File: src/rtl/chimp_game_ctrl.sv
// Round sequencer for the chimp-test game: clears the board, loads 1..N, shows them,
// then checks the player's picks in order while tracking level, strikes and game-over.
module chimp_game_ctrl #(
  parameter int START_COUNT = 4,
  parameter int MAX_COUNT   = 25,
  parameter int MAX_STRIKES = 3
) (
  input  logic       clk,
  input  logic       iReset,
  input  logic       iKey0,
  input  logic       iStart,
  input  logic       iDoneLoad,
  input  logic       iChoseCorrectNum,
  input  logic       iChoseWrongNum,
  output logic       oResetBoard,
  output logic       oLoadEnable,
  output logic [4:0] oNumToLoad,
  output logic       oShowEnable,
  output logic [4:0] oNumToChoose,
  output logic [4:0] oLevel,
  output logic [1:0] oStrikes,
  output logic       oRoundWin,
  output logic       oRoundLose,
  output logic       oGameOver,
  output logic       oGameWon
);

  localparam logic [4:0] START_L = 5'(START_COUNT);
  localparam logic [4:0] MAX_L   = 5'(MAX_COUNT);
  localparam logic [1:0] MAX_S   = 2'(MAX_STRIKES);

  typedef enum logic [2:0] {
    S_IDLE, S_CLEAR, S_LOAD, S_SHOW, S_PLAY, S_WIN, S_LOSE, S_GAME_OVER
  } state_t;

  state_t     state_q, state_d;
  logic [4:0] level_q, level_d;
  logic [4:0] load_cnt_q, load_cnt_d;
  logic [4:0] next_num_q, next_num_d;
  logic [1:0] strikes_q, strikes_d;
  logic       game_won_q, game_won_d;

  logic       reset_board_q, reset_board_d;
  logic       load_en_q, load_en_d;
  logic [4:0] num_to_load_q, num_to_load_d;
  logic       show_en_q, show_en_d;
  logic [4:0] num_to_choose_q, num_to_choose_d;
  logic       round_win_q, round_win_d;
  logic       round_lose_q, round_lose_d;
  logic       game_over_q, game_over_d;

  logic       abort;
  logic [1:0] strikes_inc;

  always_comb begin
    state_d     = state_q;
    level_d     = level_q;
    load_cnt_d  = load_cnt_q;
    next_num_d  = next_num_q;
    strikes_d   = strikes_q;
    game_won_d  = game_won_q;
    abort       = 1'b0;
    strikes_inc = (strikes_q < MAX_S) ? strikes_q + 2'd1 : strikes_q;

    if (iKey0 && (state_q != S_IDLE)) begin
      abort      = 1'b1;
      state_d    = S_IDLE;
      level_d    = START_L;
      load_cnt_d = 5'd1;
      next_num_d = 5'd1;
      strikes_d  = 2'd0;
      game_won_d = 1'b0;
    end else begin
      case (state_q)
        S_IDLE, S_GAME_OVER: begin
          if (iStart) begin
            state_d    = S_CLEAR;
            level_d    = START_L;
            strikes_d  = 2'd0;
            game_won_d = 1'b0;
          end
        end
        S_CLEAR: begin
          load_cnt_d = 5'd1;
          next_num_d = 5'd1;
          state_d    = S_LOAD;
        end
        S_LOAD: begin
          if (iDoneLoad) begin
            if (load_cnt_q >= level_q) state_d = S_SHOW;
            else load_cnt_d = load_cnt_q + 5'd1;
          end
        end
        // A wrong pick dominates a simultaneous correct pick.
        S_SHOW: begin
          if (iChoseWrongNum) begin
            state_d   = S_LOSE;
            strikes_d = strikes_inc;
          end else if (iChoseCorrectNum) begin
            state_d    = S_PLAY;
            next_num_d = 5'd2;
          end
        end
        S_PLAY: begin
          if (iChoseWrongNum) begin
            state_d   = S_LOSE;
            strikes_d = strikes_inc;
          end else if (iChoseCorrectNum) begin
            if (next_num_q >= level_q) state_d = S_WIN;
            else next_num_d = next_num_q + 5'd1;
          end
        end
        S_WIN: begin
          if (level_q >= MAX_L) begin
            state_d    = S_GAME_OVER;
            game_won_d = 1'b1;
          end else begin
            state_d = S_CLEAR;
            level_d = level_q + 5'd1;
          end
        end
        S_LOSE: begin
          if (strikes_q >= MAX_S) begin
            state_d    = S_GAME_OVER;
            game_won_d = 1'b0;
          end else begin
            state_d = S_CLEAR;
          end
        end
        default: state_d = S_IDLE;
      endcase
    end

    // Outputs are a registered image of the next state, so they line up with state_q.
    reset_board_d   = abort || (state_d == S_CLEAR);
    load_en_d       = (state_d == S_LOAD);
    num_to_load_d   = (state_d == S_LOAD) ? load_cnt_d : 5'd0;
    show_en_d       = (state_d == S_SHOW) || (state_d == S_GAME_OVER);
    num_to_choose_d = (state_d == S_SHOW) ? 5'd1 :
                      (state_d == S_PLAY) ? next_num_d : 5'd0;
    round_win_d     = (state_d == S_WIN);
    round_lose_d    = (state_d == S_LOSE);
    game_over_d     = (state_d == S_GAME_OVER);
  end

  always_ff @(posedge clk) begin
    if (iReset) begin
      state_q         <= S_IDLE;
      level_q         <= START_L;
      load_cnt_q      <= 5'd1;
      next_num_q      <= 5'd1;
      strikes_q       <= 2'd0;
      game_won_q      <= 1'b0;
      reset_board_q   <= 1'b0;
      load_en_q       <= 1'b0;
      num_to_load_q   <= 5'd0;
      show_en_q       <= 1'b0;
      num_to_choose_q <= 5'd0;
      round_win_q     <= 1'b0;
      round_lose_q    <= 1'b0;
      game_over_q     <= 1'b0;
    end else begin
      state_q         <= state_d;
      level_q         <= level_d;
      load_cnt_q      <= load_cnt_d;
      next_num_q      <= next_num_d;
      strikes_q       <= strikes_d;
      game_won_q      <= game_won_d;
      reset_board_q   <= reset_board_d;
      load_en_q       <= load_en_d;
      num_to_load_q   <= num_to_load_d;
      show_en_q       <= show_en_d;
      num_to_choose_q <= num_to_choose_d;
      round_win_q     <= round_win_d;
      round_lose_q    <= round_lose_d;
      game_over_q     <= game_over_d;
    end
  end

  assign oResetBoard  = reset_board_q;
  assign oLoadEnable  = load_en_q;
  assign oNumToLoad   = num_to_load_q;
  assign oShowEnable  = show_en_q;
  assign oNumToChoose = num_to_choose_q;
  assign oLevel       = level_q;
  assign oStrikes     = strikes_q;
  assign oRoundWin    = round_win_q;
  assign oRoundLose   = round_lose_q;
  assign oGameOver    = game_over_q;
  assign oGameWon     = game_won_q;

endmodule

File: config.mk
export PLATFORM = asap7
export DESIGN_NAME = chimp_game_ctrl
export DESIGN_NICKNAME = d
export VERILOG_FILES = /design/src/rtl/chimp_game_ctrl.sv
export SDC_FILE = /design/constraint.sdc
export NUM_CORES = 1
export LEC_CHECK = 0
export BUFFER_PORTS_ARGS = -buffer_cell BUFx2_ASAP7_75t_R
export CAP_MARGIN = 20
export CORE_MARGIN = 1.5
export CORE_UTILIZATION = 31
export CORNER = TC
export CTS_CLUSTER_DIAMETER = 30
export CTS_CLUSTER_SIZE = 30
export DETAILED_ROUTE_END_ITERATION = 8
export GPL_TIMING_DRIVEN = 0
export SETUP_SLACK_MARGIN = 10.0
export SYNTH_ARGS = -nofsm -noshare
export SYNTH_HDL_FRONTEND = slang
export SYNTH_SLANG_ARGS = --single-unit
export TNS_END_PERCENT = 10
File: constraint.sdc
# times in ps, capacitances in fF
create_clock -name clk -period 427 [get_ports clk]
set_clock_uncertainty 15 [all_clocks]
set_input_delay 21.35 -clock clk [delete_from_list [all_inputs] [get_ports clk]]
set_output_delay 21.35 -clock clk [all_outputs]
set_load 0.5 [all_outputs]
File: asap7_excerpts/config.mk
# From asap7/config.mk (excerpt)
# A value set with ?= is a default, which the design's own settings replace.
export DONT_USE_CELLS          = *x1p*_ASAP7* *xp*_ASAP7*
export DONT_USE_CELLS          += SDF* ICG*
export IO_PLACER_H             ?= M4
export IO_PLACER_V             ?= M5
export PLACE_DENSITY ?= 0.60
export MIN_ROUTING_LAYER       ?= M2
export MIN_CLK_ROUTING_LAYER   ?= M4
export MAX_ROUTING_LAYER       ?= M7
File: asap7_excerpts/tech.lef
# From asap7/lef/asap7_tech_1x_201209.lef (excerpt)
LAYER M2
  TYPE ROUTING ;
  DIRECTION HORIZONTAL ;
  WIDTH 0.018 ;
  PITCH 0.045 0.036 ;
END M2
LAYER M3
  TYPE ROUTING ;
  DIRECTION VERTICAL ;
  PITCH 0.036 ;
  WIDTH 0.018 ;
END M3
LAYER M4
  TYPE ROUTING ;
  DIRECTION HORIZONTAL ;
  PITCH 0.048 ;
  WIDTH 0.024 ;
END M4
LAYER M5
  TYPE ROUTING ;
  DIRECTION VERTICAL ;
  PITCH 0.048 ;
  WIDTH 0.024 ;
END M5
LAYER M6
  TYPE ROUTING ;
  DIRECTION HORIZONTAL ;
  PITCH 0.064 ;
  WIDTH 0.032 ;
END M6
LAYER M7
  TYPE ROUTING ;
  DIRECTION VERTICAL ;
  PITCH 0.064 ;
  WIDTH 0.032 ;
  TYPE ROUTING ;
  DIRECTION VERTICAL ;
END M7
# From asap7/lef/asap7sc7p5t_28_R_1x_220121a.lef (excerpt)
SITE asap7sc7p5t
  CLASS CORE ;
  SIZE 0.054 BY 0.270 ;
END asap7sc7p5t
File: asap7_excerpts/setRC.tcl
# From asap7/setRC.tcl (excerpt)
# Resistance in kohm and capacitance in fF, per um of wire. Final timing uses extracted values instead.
set_layer_rc -layer M2 -resistance 4.62311E-02 -capacitance 1.84542E-01
set_layer_rc -layer M3 -resistance 3.63251E-02 -capacitance 1.53955E-01
set_layer_rc -layer M4 -resistance 2.03083E-02 -capacitance 1.89434E-01
set_layer_rc -layer M5 -resistance 1.93005E-02 -capacitance 1.71593E-01
set_layer_rc -layer M6 -resistance 1.18619E-02 -capacitance 1.76146E-01
set_layer_rc -layer M7 -resistance 1.25311E-02 -capacitance 1.47030E-01
set_wire_rc -signal -resistance 3.23151E-02 -capacitance 1.73323E-01
set_wire_rc -clock -resistance 5.13971E-02 -capacitance 1.44549E-01
File: asap7_excerpts/cells.lib
/* An excerpt, not the whole library; the values are those that the flow read. Cells: for some kinds
   of gate, the type with the most total area after synthesis of run 1. It also covers part of the
   worst setup path after layout of run 1. Some of that path's arcs have their delay table, in full.
   The other tables are samples, cut to their first index points. Units and nominal conditions, the
   same in each file, are given once. Other cells, attributes and tables are omitted. */
/* asap7/lib/NLDM/asap7sc7p5t_AO_RVT_TT_nldm_211120.lib.gz */
library (asap7sc7p5t_AO_RVT_TT_nldm_211120) {
  delay_model : table_lookup;
  capacitive_load_unit (1,ff);
  leakage_power_unit : "1pW";
  time_unit : "1ps";
  voltage_unit : "1V";
  input_threshold_pct_fall : 50;
  input_threshold_pct_rise : 50;
  nom_temperature : 25;
  nom_voltage : 0.7;
  output_threshold_pct_fall : 50;
  output_threshold_pct_rise : 50;
  slew_lower_threshold_pct_fall : 10;
  slew_lower_threshold_pct_rise : 10;
  slew_upper_threshold_pct_fall : 90;
  slew_upper_threshold_pct_rise : 90;
  operating_conditions (PVT_0P7V_25C) {
    process : 1;
    temperature : 25;
    voltage : 0.7;
  }
  power_lut_template (power_template_7x7_x1) {
    variable_1 : input_transition_time;
    variable_2 : total_output_net_capacitance;
  }
  cell (AO21x1_ASAP7_75t_R) {
    area : 0.08748;
    leakage_power () {
      value : 121.333;
    }
    pin (Y) {
      direction : output;
      function : "(A1 * A2) + (B)";
      internal_power () {
        related_pin : "B";
        when : "(!A1 * !A2)";
        rise_power (power_template_7x7_x1) {
          index_1 ("5, 10, 20");
          index_2 ("0.72, 1.44");
          values ( \
            "0.101072, 0.105126", \
            "0.096912, 0.100737", \
            "0.092836, 0.0960597" \
          );
        }
      }
    }
    pin (A1) {
      direction : input;
      capacitance : 0.556025;
      rise_capacitance : 0.556025;
      fall_capacitance : 0.547479;
    }
    pin (A2) {
      direction : input;
      capacitance : 0.57002;
      rise_capacitance : 0.57002;
      fall_capacitance : 0.56961;
    }
    pin (B) {
      direction : input;
      capacitance : 0.570737;
      rise_capacitance : 0.56451;
      fall_capacitance : 0.570737;
    }
  }
}
/* asap7/lib/NLDM/asap7sc7p5t_INVBUF_RVT_TT_nldm_220122.lib.gz */
library (asap7sc7p5t_INVBUF_RVT_TT_nldm_211120) {
  cell (INVx1_ASAP7_75t_R) {
    area : 0.04374;
    leakage_power () {
      value : 51.1588;
    }
    pin (Y) {
      direction : output;
      function : "!A";
    }
    pin (A) {
      direction : input;
      capacitance : 0.619928;
      rise_capacitance : 0.619928;
      fall_capacitance : 0.619647;
    }
  }
}
/* asap7/lib/NLDM/asap7sc7p5t_OA_RVT_TT_nldm_211120.lib.gz */
library (asap7sc7p5t_OA_RVT_TT_nldm_211120) {
  cell (OA21x2_ASAP7_75t_R) {
    area : 0.10206;
    leakage_power () {
      value : 177.822;
    }
    pin (Y) {
      direction : output;
      function : "(A1 * B) + (A2 * B)";
    }
    pin (A1) {
      direction : input;
      capacitance : 0.554684;
      rise_capacitance : 0.547145;
      fall_capacitance : 0.554684;
    }
    pin (A2) {
      direction : input;
      capacitance : 0.584891;
      rise_capacitance : 0.583924;
      fall_capacitance : 0.584891;
    }
    pin (B) {
      direction : input;
      capacitance : 0.572654;
      rise_capacitance : 0.572654;
      fall_capacitance : 0.565111;
    }
  }
}
/* asap7/lib/NLDM/asap7sc7p5t_SEQ_RVT_TT_nldm_220123.lib */
library (asap7sc7p5t_SEQ_RVT_TT_nldm_220123) {
  lu_table_template (delay_template_7x7) {
    variable_1 : input_net_transition;
    variable_2 : total_output_net_capacitance;
  }
  power_lut_template (passive_power_template_7x1) {
    variable_1 : input_transition_time;
  }
  cell (DFFHQNx1_ASAP7_75t_R) {
    area : 0.2916;
    leakage_power () {
      value : 229.737;
    }
    pin (QN) {
      direction : output;
      function : "IQN";
      timing () {
        related_pin : "CLK";
        timing_sense : non_unate;
        timing_type : rising_edge;
        cell_fall (delay_template_7x7) {
          index_1 ("5, 10, 20, 40, 80, 160, 320");
          index_2 ("0.72, 1.44, 2.88, 5.76, 11.52, 23.04, 46.08");
          values ( \
            "45.3965, 50.6291, 58.9449, 71.3712, 92.0028, 130.155, 205.035", \
            "47.1353, 52.3665, 60.6831, 73.1098, 93.7363, 131.906, 206.78", \
            "50.4067, 55.6394, 63.9543, 76.3841, 97.0178, 135.181, 210.049", \
            "56.0443, 61.2689, 69.5821, 82.014, 102.663, 140.816, 215.688", \
            "63.7522, 69.0054, 77.3232, 89.7627, 110.403, 148.556, 223.446", \
            "74.2208, 79.4393, 87.7537, 100.194, 120.85, 159.017, 233.905", \
            "88.24, 93.4425, 101.744, 114.199, 134.848, 173.039, 247.907" \
          );
        }
      }
    }
    pin (CLK) {
      direction : input;
      capacitance : 0.474736;
      rise_capacitance : 0.474467;
      fall_capacitance : 0.474736;
      internal_power () {
        when : "(!D * !QN)";
        fall_power (passive_power_template_7x1) {
          index_1 ("5, 10");
          values ( \
            "0.573837, 0.570405" \
          );
        }
      }
    }
    pin (D) {
      direction : input;
      capacitance : 0.558822;
      rise_capacitance : 0.558822;
      fall_capacitance : 0.555706;
    }
    ff (IQN,IQNN) {
      clocked_on : "CLK";
      next_state : "!D";
    }
  }
}
/* asap7/lib/NLDM/asap7sc7p5t_SIMPLE_RVT_TT_nldm_211120.lib.gz */
library (asap7sc7p5t_SIMPLE_RVT_TT_nldm_211120) {
  lu_table_template (delay_template_7x7_x1) {
    variable_1 : input_net_transition;
    variable_2 : total_output_net_capacitance;
  }
  cell (AND2x2_ASAP7_75t_R) {
    area : 0.08748;
    leakage_power () {
      value : 149.786;
    }
    pin (Y) {
      direction : output;
      function : "(A * B)";
    }
    pin (A) {
      direction : input;
      capacitance : 0.483326;
      rise_capacitance : 0.483326;
      fall_capacitance : 0.470103;
    }
    pin (B) {
      direction : input;
      capacitance : 0.526322;
      rise_capacitance : 0.526025;
      fall_capacitance : 0.526322;
    }
  }
  cell (NOR2x2_ASAP7_75t_R) {
    area : 0.1458;
    pin (Y) {
      direction : output;
      function : "(!A * !B)";
      timing () {
        related_pin : "B";
        timing_sense : negative_unate;
        timing_type : combinational;
        cell_rise (delay_template_7x7_x1) {
          index_1 ("5, 10, 20, 40, 80, 160, 320");
          index_2 ("1.44, 2.88, 5.76, 11.52, 23.04, 46.08, 92.16");
          values ( \
            "8.34589, 11.2507, 17.0118, 28.2723, 50.7796, 95.738, 185.601", \
            "9.89096, 12.8734, 18.6496, 29.9308, 52.5435, 97.4514, 187.264", \
            "12.4282, 16.01, 21.7877, 33.1574, 55.6265, 100.49, 190.381", \
            "15.8227, 20.4957, 27.949, 39.6375, 62.1807, 107.256, 196.874", \
            "20.1114, 26.5314, 36.6688, 52.0416, 75.9927, 120.925, 210.315", \
            "25.5267, 34.1195, 47.5992, 68.4126, 100.217, 147.987, 238.288", \
            "32.1251, 43.3743, 61.5303, 89.5269, 132.023, 196.224, 293.337" \
          );
        }
      }
    }
    pin (A) {
      direction : input;
      capacitance : 1.93079;
      rise_capacitance : 1.86264;
      fall_capacitance : 1.93079;
    }
    pin (B) {
      direction : input;
      capacitance : 2.05083;
      rise_capacitance : 2.05083;
      fall_capacitance : 2.04352;
    }
  }
}
# Use of the excerpt's cells after synthesis of run 1
# cell_type n total_area_um2
set synth_cell_usage {}
lappend synth_cell_usage {DFFHQNx1 37 10.789}
lappend synth_cell_usage {AO21x1 21 1.837}
lappend synth_cell_usage {OA21x2 16 1.633}
lappend synth_cell_usage {INVx1 37 1.618}
lappend synth_cell_usage {AND2x2 16 1.400}
lappend synth_cell_usage {NOR2x2 1 0.146}
lappend synth_cell_usage {{other types (36)} 137 15.440}
lappend synth_cell_usage {{all cells} 265 32.863}

# Slew, load and delay along the final worst setup path of run 1
# Loads are pin plus wire capacitance. Wire resistance can move a delay away from a plain table lookup.
dict set report layout_launch {
  path_kind {register -> register}
  launch_clk_at_ps 53.8
}
# cell_type arc edge_in_out input_wire_delay_ps input_slew_ps fanout load_cap_fF arc_delay_ps out_arrival_ps
set layout_arcs {}
lappend layout_arcs {DFFHQNx1 {CLK -> QN} {rise -> fall} 0.0 38.0 4 4.63 76.3 130.1}
lappend layout_arcs {BUFx3 {A -> Y} {fall -> fall} 0.3 48.6 10 8.52 39.2 169.6}
lappend layout_arcs {NAND2x1 {B -> Y} {fall -> rise} 0.7 25.9 4 3.46 27.0 197.3}
lappend layout_arcs {NOR2x1 {B -> Y} {rise -> fall} 0.2 38.3 7 5.52 34.5 232.1}
lappend layout_arcs {OR3x1 {A -> Y} {fall -> fall} 0.8 49.6 4 3.57 48.8 281.7}
lappend layout_arcs {OR3x2 {B -> Y} {fall -> fall} 0.8 33.0 2 3.51 46.4 329.0}
lappend layout_arcs {NOR2x2 {B -> Y} {fall -> rise} 0.3 22.3 5 3.50 17.7 347.0}
lappend layout_arcs {AND3x2 {B -> Y} {rise -> rise} 0.2 24.6 1 0.64 30.0 377.2}
dict set report layout_path_end {
  arrival_time_ps 377.3
  required_ps 454.0
  path_slack_ps 76.7
}

==> results.ini, run 1 <==
[timing]
timing.setup.tns_ps = 0
min_period_over_period = 0.820
slew_viol_final = 0
rsz0062_at_grt = false
setup_violations = 0
worst_pin_slew_ps = 63.8
min_period_ps = 350
hold_slack_ps = 3.50
final-hold-violation-count = 0
relSlewSlack = 0.801
max_freq_mhz = 2850

[clock_tree]
cts_tree = done
cts_setup_buffers = 0
cts_sinks = 37
hold_buffers = 3
clk_pin_slew_ps = 38
h-tree-depth = 2
cts_made_buffers = 5
cts_resized = 0
cts_root_buf = BUFx2
clockBufferDepth = 2
clk_latency_ps = 54

[routing]
ant_nets = 0
routed.top_layer = M5
first_iter_violations = 63
first_pass_iters = 3
post_drt_wl_per_cell_um = 1.75
drt-total-wl_um = 668
vias = 2405
m4_length_um = 44
post-route-drc-count = 0
dr_wl_m3_um = 314
via_per_inst = 6.31
wl_m2_um = 300

[pwr]
vdd_ir_drop_max_mv = 3.49
leakage_nw = 36.8
p_per_area_nw_per_um2 = 10500

[critical_path]
worstSetupEndpointType = register
r2r_slack_ps = 77
worstPathRequired_ps = 454
crit_fanout = 10
worstPathArrival_ps = 377
rr_endpoint = oNumToLoad[3]
crit_type = register to register
rr_startpoint = state_q[1]
r2r_cells = 7
critPathLaunchType = register

[logic_synthesis]
yosys.area_share.simple = 0.287
syn-num-nets = 272
synth-compound-area-share = 0.284
synthesis.area_um2 = 32.9
ys_dominant_reg_cell = DFFHQNx1
yosys-top-cells-area = DFFHQNx1, AO21x1, OA21x2
ys_ff_latch = 37
synthCells = 265
synth_common_cells = DFFHQNx1, INVx1, AO21x1
synth_top_area_frac = 0.328
synth_warnings = 1
avgSynthCellArea_um2 = 0.124
yosysSeqAreaShare = 0.328
synth_comb_area_leader = simple AND/OR/NAND/NOR gates
yosys.cell_types.count = 42
synthAdderAreaFrac = 0
async_flop_share = 0
synth_xor_area_frac = 0.0146
synth.largest_area_cell = DFFHQNx1

[final_layout]
syn_to_final_growth_pct = 17.8
nFillCells = 538
drive_gt1_frac = 0.414
nNetsFinal = 313
insertedDiodeCount = 0

[hold_path]
min_path_cells = 4
hp-start = iKey0
min_to = oGameOver
hold_class = primary input to register

[placed_design]
io_buffer_count = 30
place_congestion = 0.532
hpwl_um = 534

[flow_run]
maxCapViolations = 0

[grt]
grt_pass1_wl_um = 1070
grt.total_usage = 0.0459
overflow = 0
grt_max_degree = 13
grt_pass1_vias = 2176

[die]
io_pins = 31
rows = 37
die_w_um = 13.3
dieHeight_um = 13.3
die-area_um2 = 177
core_um2 = 102
initial_utilization = 0.321

[status]
status = finished clean

report_power, final:
| part | switching [mW] | total, mW | internal (mW) |
|---|---|---|---|
| registers | 0.00716 | 0.128 | 0.121 |
| clock network | 0.0361 | 0.0908 | 0.0546 |
| logic | 0.107 | 0.188 | 0.0809 |
worst max-delay path by stage:
stage                     slack [ps]       endpoint        from  cells past startpoint
after floorplan                  104      oGameOver   oLevel[4]                      7
after global placement            81  oNumToLoad[2]  state_q[1]                      7
after detailed placement          81  oNumToLoad[2]  state_q[1]                      7
after CTS                         77  oNumToLoad[2]  state_q[1]                      7
after global routing              67  oNumToLoad[3]  state_q[1]                      7
final                             77  oNumToLoad[3]  state_q[1]                      7
layout by cell type, fill, tap and decap left out, types with 2 or more instances in the layout:
master	count
OA211x2	9
AO21x1	21
NAND2x1	8
NOR3x1	4
AND3x1	6
BUFx3	3
BUFx2	42
OA21x2	16
NOR2x1	16
NAND3x2	2
AO22x2	2
AND2x2	16
OA31x2	3
AND4x1	2
BUFx6f	2
AO211x2	2
OAI21x1	8
OR3x1	13
AND3x2	5
AO22x1	2
INVx2	4
XNOR2x2	2
AOI21x1	9
OR2x2	7
OR4x1	9
DFFHQNx1	37
AOI22x1	3
BUFx10	2
INVx1	37
critical path, stage by stage, from the launching register on:
cell and delay (ps):
DFFHQNx1 76, BUFx3 39, NAND2x1 27, NOR2x1 35, OR3x1 49, OR3x2 46, NOR2x2 18, AND3x2 30
metal layers:
layer / vias up / GRT usage
M6: 0 / 0
M7: - / 0
M4: 17 / 0.0153
M3: 102 / 0.0892
M5: 0 / 0.00729
M2: 1292 / 0.111
M1: 994 / -
per-stage QoR:
step | cell area [um^2] | cells | power [mW] | setup WS (ps) | util
2_1_floorplan | 32.9 | 265 | 0.293 | 104 | -
3_3_place_gp | 37.2 | 369 | 0.320 | 81.5 | 0.363
3_5_place_dp | 37.2 | 369 | 0.321 | 81.4 | 0.363
4_1_cts | 38.6 | 380 | 0.409 | 76.6 | 0.377
5_1_grt | 38.7 | 381 | 0.421 | 66.5 | 0.378
6_report | 38.7 | 381 | 0.407 | 76.7 | 0.378
registers in the layout (all words and copies together) (netlist names):
register,cells
oGameWon,1
load_cnt_q,5
oNumToLoad,5
oShowEnable,1
oNumToChoose,5
oResetBoard,1
oGameOver,1
state_q,3
oRoundLose,1
oRoundWin,1
oLevel,5
oStrikes,2
oLoadEnable,1
next_num_q,5
final cells by class:
class	instances	area, um^2	share of cell area
plain buffers	9	0.889	0.0230
clock buffers	8	1.21	0.0313
inverters	42	1.92	0.0497
multi-input cells	177	19.3	0.498
flip-flops and latches	37	10.8	0.279
well taps	74	2.16	0.0557
repair buffers	34	2.48	0.0640
cell families (layout without fill, tap and decap cells):
group / Yosys count / in the layout
AO/OA/AOI/OAI: 80 / 80
buffers and inverters: 51 / 93
XOR/XNOR: 3 / 3
AND/OR/NAND/NOR: 94 / 94
flip-flops: 37 / 37
(Power assumes the default switching activity.)
==> run 2, diff against run 1 <==
- clock period: 427 -> 320 ps (I/O delays scaled with it)
==> results.ini, run 2 (synthesis gave the netlist of run 1 again) <==
[critical_path]
crit_fanout = 8
crit_type = register to register
rr_startpoint = oLevel[3]
slowest_delay_ps = 79
r2r_slack_ps = -2
rr_endpoint = oGameOver
path_common_cell = AND3x2
crit_slowest_cell = DFFHQNx2
critPathLaunchType = register
worstSetupEndpointType = register
r2r_cells = 7
crit_chain = INVx2 > OA22x2 > AO22x2 > OR4x1 > NAND3x2 > AND3x2 > AND3x2
worstPathRequired_ps = 351
worstPathArrival_ps = 354

[timing]
final-hold-violation-count = 0
worst_pin_slew_ps = 54.1
worst_slack_ps = -2.43
slew_viol_final = 0
rsz0062_at_grt = true
setup_violations = 4
relSlewSlack = 0.831
max_freq_mhz = 3100
min_period_over_period = 1.01
min_period_ps = 322

[die]
dieHeight_um = 13.3
die_w_um = 13.3
core_um2 = 102
initial_utilization = 0.321
rows = 37
die-area_um2 = 177
io_pins = 31

[grt]
grt_pass1_vias = 2340
grt.total_usage = 0.0471
grt_max_degree = 14
overflow = 0
grt_pass1_wl_um = 1120

[hold_path]
hp-start = iReset
min_path_cells = 5
hold_class = primary input to register
min_to = load_cnt_q[4]

[final_layout]
nFillCells = 512
final_cell_mix = BUFx2, INVx1, DFFHQNx1
fin_util = 0.402
multi_input_area_um2 = 19.6
syn_to_final_growth_pct = 25.4
seqCellArea_um2 = 10.8
drive_gt1_frac = 0.483
nNetsFinal = 335
insertedDiodeCount = 0
final_common_cell = BUFx2

[clock_tree]
clockBufferDepth = 2
cts_root_buf = BUFx2
clk_latency_ps = 56
clk_pin_slew_ps = 41
h-tree-depth = 2
cts_sinks = 37
cts_tree = done
cts_made_buffers = 5

[routing]
drt-total-wl_um = 695
ant_nets = 0
vias = 2514
post-route-drc-count = 0
post_drt_wl_per_cell_um = 1.72
via_per_inst = 6.24
first_pass_iters = 2
first_iter_violations = 64

[placed_design]
hpwl_um = 532
place_congestion = 0.529
io_buffer_count = 30

[status]
violations = negative setup slack
status = complete, but fails checks

[pwr]
leakage_nw = 42.1
power.total_uw = 568
p_per_area_nw_per_um2 = 13800
vdd_ir_drop_max_mv = 4.67

[flow_run]
maxCapViolations = 0

run 2: cell types whose count changed in the layout (fill, tap and decap cells not counted), moves of 2 or more:
cell and delta:
AND2x2 -2, NOR2x2 +2, DFFHQNx2 +3, AND2x4 +2
DFFHQNx1 -3, NOR2x1 -2, INVx2 +2, INVx3 +2
BUFx6f +4, INVx1 -3, BUFx3 +16, BUFx10 -2
run 2: through the flow:
| step | setup TNS, ps | hold slack, ps | cell area [um^2] | instances | setup WS (ps) |
|---|---|---|---|---|---|
| floorplan | -0.261 | -1.73 | 32.9 | 265 | -0.131 |
| global placement | -200 | 26.1 | 37.2 | 369 | -27.7 |
| detailed placement | -172 | 26.2 | 37.2 | 369 | -24.6 |
| CTS | -19.4 | 6.02 | 40.3 | 398 | -4.45 |
| global route | -63.6 | 6.67 | 41.2 | 403 | -10.3 |
| finish | -5.28 | 6.80 | 41.2 | 403 | -2.43 |
run 2: repair_timing:
item                                    in CTS  in global routing
gates resized for setup                     13                  9
hold buffers                                 6                  0
setup buffers                               15                  5
endpoints found under the setup margin      22                 19
pin swaps                                   10                 10
hold endpoints to repair                    11                  0
run 2: final cells by class:
cell class,count,share of cell area
tap,74,0.0524
buffer,9,0.0290
sequential,37,0.263
timing repair buffer,56,0.109
inverter,42,0.0481
clock buffer,6,0.0195
multi-input combinational,177,0.475
clock inverter,2,0.00425
run 2: worst max-delay path by stage:
| stage | start | endpoint | slack, ps |
|---|---|---|---|
| after floorplan | state_q[2] | oNumToLoad[1] | -0.1 |
| after global placement | state_q[1] | oNumToLoad[2] | -28 |
| after detailed placement | state_q[1] | oNumToLoad[1] | -25 |
| after CTS | state_q[0] | oNumToLoad[1] | -4 |
| after global routing | state_q[0] | oNumToLoad[1] | -10 |
| final | oLevel[3] | oGameOver | -2 |
run 2: worst max-delay path: cells and delay by family (launching register included):
| family | cells | cell delay, ps |
|---|---|---|
| buffers and inverters | 1 | 20 |
| and+or+nand+nor | 4 | 135 |
| DFF | 1 | 79 |
| AOI/OAI and AO/OA | 2 | 62 |
run 2: where the power goes:
part	internal (mW)	switching, mW	leakage, nW
Clock	0.0502	0.0526	1.26
Combinational	0.139	0.154	32.6
Sequential	0.162	0.0105	8.26
Total	0.351	0.217	42.1
run 2: layer usage:
metal  up-vias  wire length (um)  global-route usage
M7           -                 0                   0
M6           0                 0                   0
M5           0                11             0.00798
M4          18                59              0.0153
M3         128               335              0.0943
M2        1331               288               0.111
M1        1037                 -                   -
==> run 3, diff against run 2 <==
- REMOVE_ABC_BUFFERS: unset -> 1
==> results.ini, run 3 (synthesis gave the netlist of run 1 again) <==
[final_layout]
nFillCells = 510
multi_input_area_um2 = 19.4
final_common_cell = BUFx2
fin_util = 0.388
drive_gt1_frac = 0.454
seqCellArea_um2 = 10.9
final_cell_mix = BUFx2, INVx1, DFFHQNx1
insertedDiodeCount = 0
syn_to_final_growth_pct = 21.0
nNetsFinal = 323

[routing]
first_pass_iters = 2
wl_m2_um = 299
first_iter_violations = 71
m4_length_um = 46
post_drt_wl_per_cell_um = 1.77
dr_wl_m3_um = 335
drt-total-wl_um = 692
vias = 2477
via_per_inst = 6.34
post-route-drc-count = 0
routed.top_layer = M5
ant_nets = 0

[timing]
worst_slack_ps = -16.8
hold_slack_ps = 8.08
slew_viol_final = 0
min_period_ps = 337
relSlewSlack = 0.733
rsz0062_at_grt = true
min_period_over_period = 1.05
final-hold-violation-count = 0
setup_violations = 13
max_freq_mhz = 2970
worst_pin_slew_ps = 85.4

[hold_path]
min_path_cells = 5
hold_class = primary input to register

[placed_design]
place_congestion = 0.516
pre_cts_ws_ps = -90.5
io_buffer_count = 30
hpwl_um = 520

[clock_tree]
clockBufferDepth = 2
cts_root_buf = BUFx2
cts_tree = done
cts_made_buffers = 5
clk_latency_ps = 55
clk_pin_slew_ps = 37
h-tree-depth = 2
cts_sinks = 37

[critical_path]
r2r_cells = 8
slowest_delay_ps = 84
critPathLaunchType = register
critical-path-top-delay-family = simple AND/OR/NAND/NOR gates
worstPathArrival_ps = 366
cp_num_cells = 8
crit_type = register to register
worstSetupEndpointType = register
worstPathRequired_ps = 349
crit_chain = INVx1 > OR5x2 > OAI21x1 > OR3x1 > NAND2x1 > BUFx3 > AND4x1 > AO21x1
critPathBufInv = 2
crit_slowest_cell = DFFHQNx2
crit_fanout = 5

[die]
io_pins = 31
die-area_um2 = 177
dieHeight_um = 13.3
core_um2 = 102
die_w_um = 13.3
rows = 37
initial_utilization = 0.321

[grt]
overflow = 0
grt_pass1_vias = 2250
grt_pass1_wl_um = 1100
grt_max_degree = 13
grt.total_usage = 0.0471

[pwr]
p_per_area_nw_per_um2 = 14200
vdd_ir_drop_max_mv = 5.01
leakage_nw = 38.7
power.total_uw = 566

[flow_run]
maxCapViolations = 0

[status]
status = complete, but fails checks
violations = negative setup slack

[run 3: changes by cell type in the layout (fill, tap and decap cells not counted), sizes merged]
cell,change
BUF,-11
INV,-1
[run 3: where the power goes]
group | internal [mW] | switching, mW
Clock | 0.0537 | 0.0492
Sequential | 0.162 | 0.0130
Combinational | 0.138 | 0.150
Total | 0.354 | 0.212
[run 3: area by class of cell]
type                            count  area share
Clock inverter                      1     0.00183
Clock buffer                        7      0.0231
Inverter                           42      0.0484
Timing Repair Buffer               53       0.111
Multi-Input combinational cell    177       0.489
Tap cell                           74      0.0543
Sequential cell                    37       0.273
[run 3: path summary, 6_finish.rpt]
check | from | slack [ps] | endpoint
setup reg to reg | state_q[1] | -17 | oNumToChoose[0]
hold reg to reg | next_num_q[3] | 60 | oNumToChoose[3]
hold / removal | iKey0 | 8 | load_cnt_q[1]
setup / recovery | state_q[1] | -17 | oNumToChoose[0]
[run 3: tightest hold or removal path, cell delays in order]
cell and delay [ps]:
BUFx2 13, BUFx2 21, AND2x2 23, OR4x1 17, INVx1 8
[run 3: timing repair]
| item | 4_1_cts | 5_1_grt |
|---|---|---|
| setup buffers | 13 | 4 |
| pin swaps | 18 | 14 |
| hold buffers | 6 | 0 |
| gates cloned | 0 | 0 |
| endpoints found under the setup margin | 35 | 24 |
| endpoints found under the hold margin | 11 | 0 |
| gates resized for setup | 8 | 1 |
[run 3: metrics by stage]
| step | setup TNS [ps] | instances | cell area (um^2) |
|---|---|---|---|
| after floorplan | -644 | 256 | 32.0 |
| after global placement | -1470 | 360 | 36.3 |
| after detailed placement | -1424 | 360 | 36.3 |
| after CTS | -101 | 387 | 39.4 |
| after global routing | -244 | 391 | 39.8 |
| final | -135 | 391 | 39.8 |
[run 3: metal layers]
layer	track usage	up-vias
M1	-	1013
M2	0.116	1335
M3	0.0897	105
M4	0.0146	24
M5	0.00912	0
M6	0	0
M7	0	-
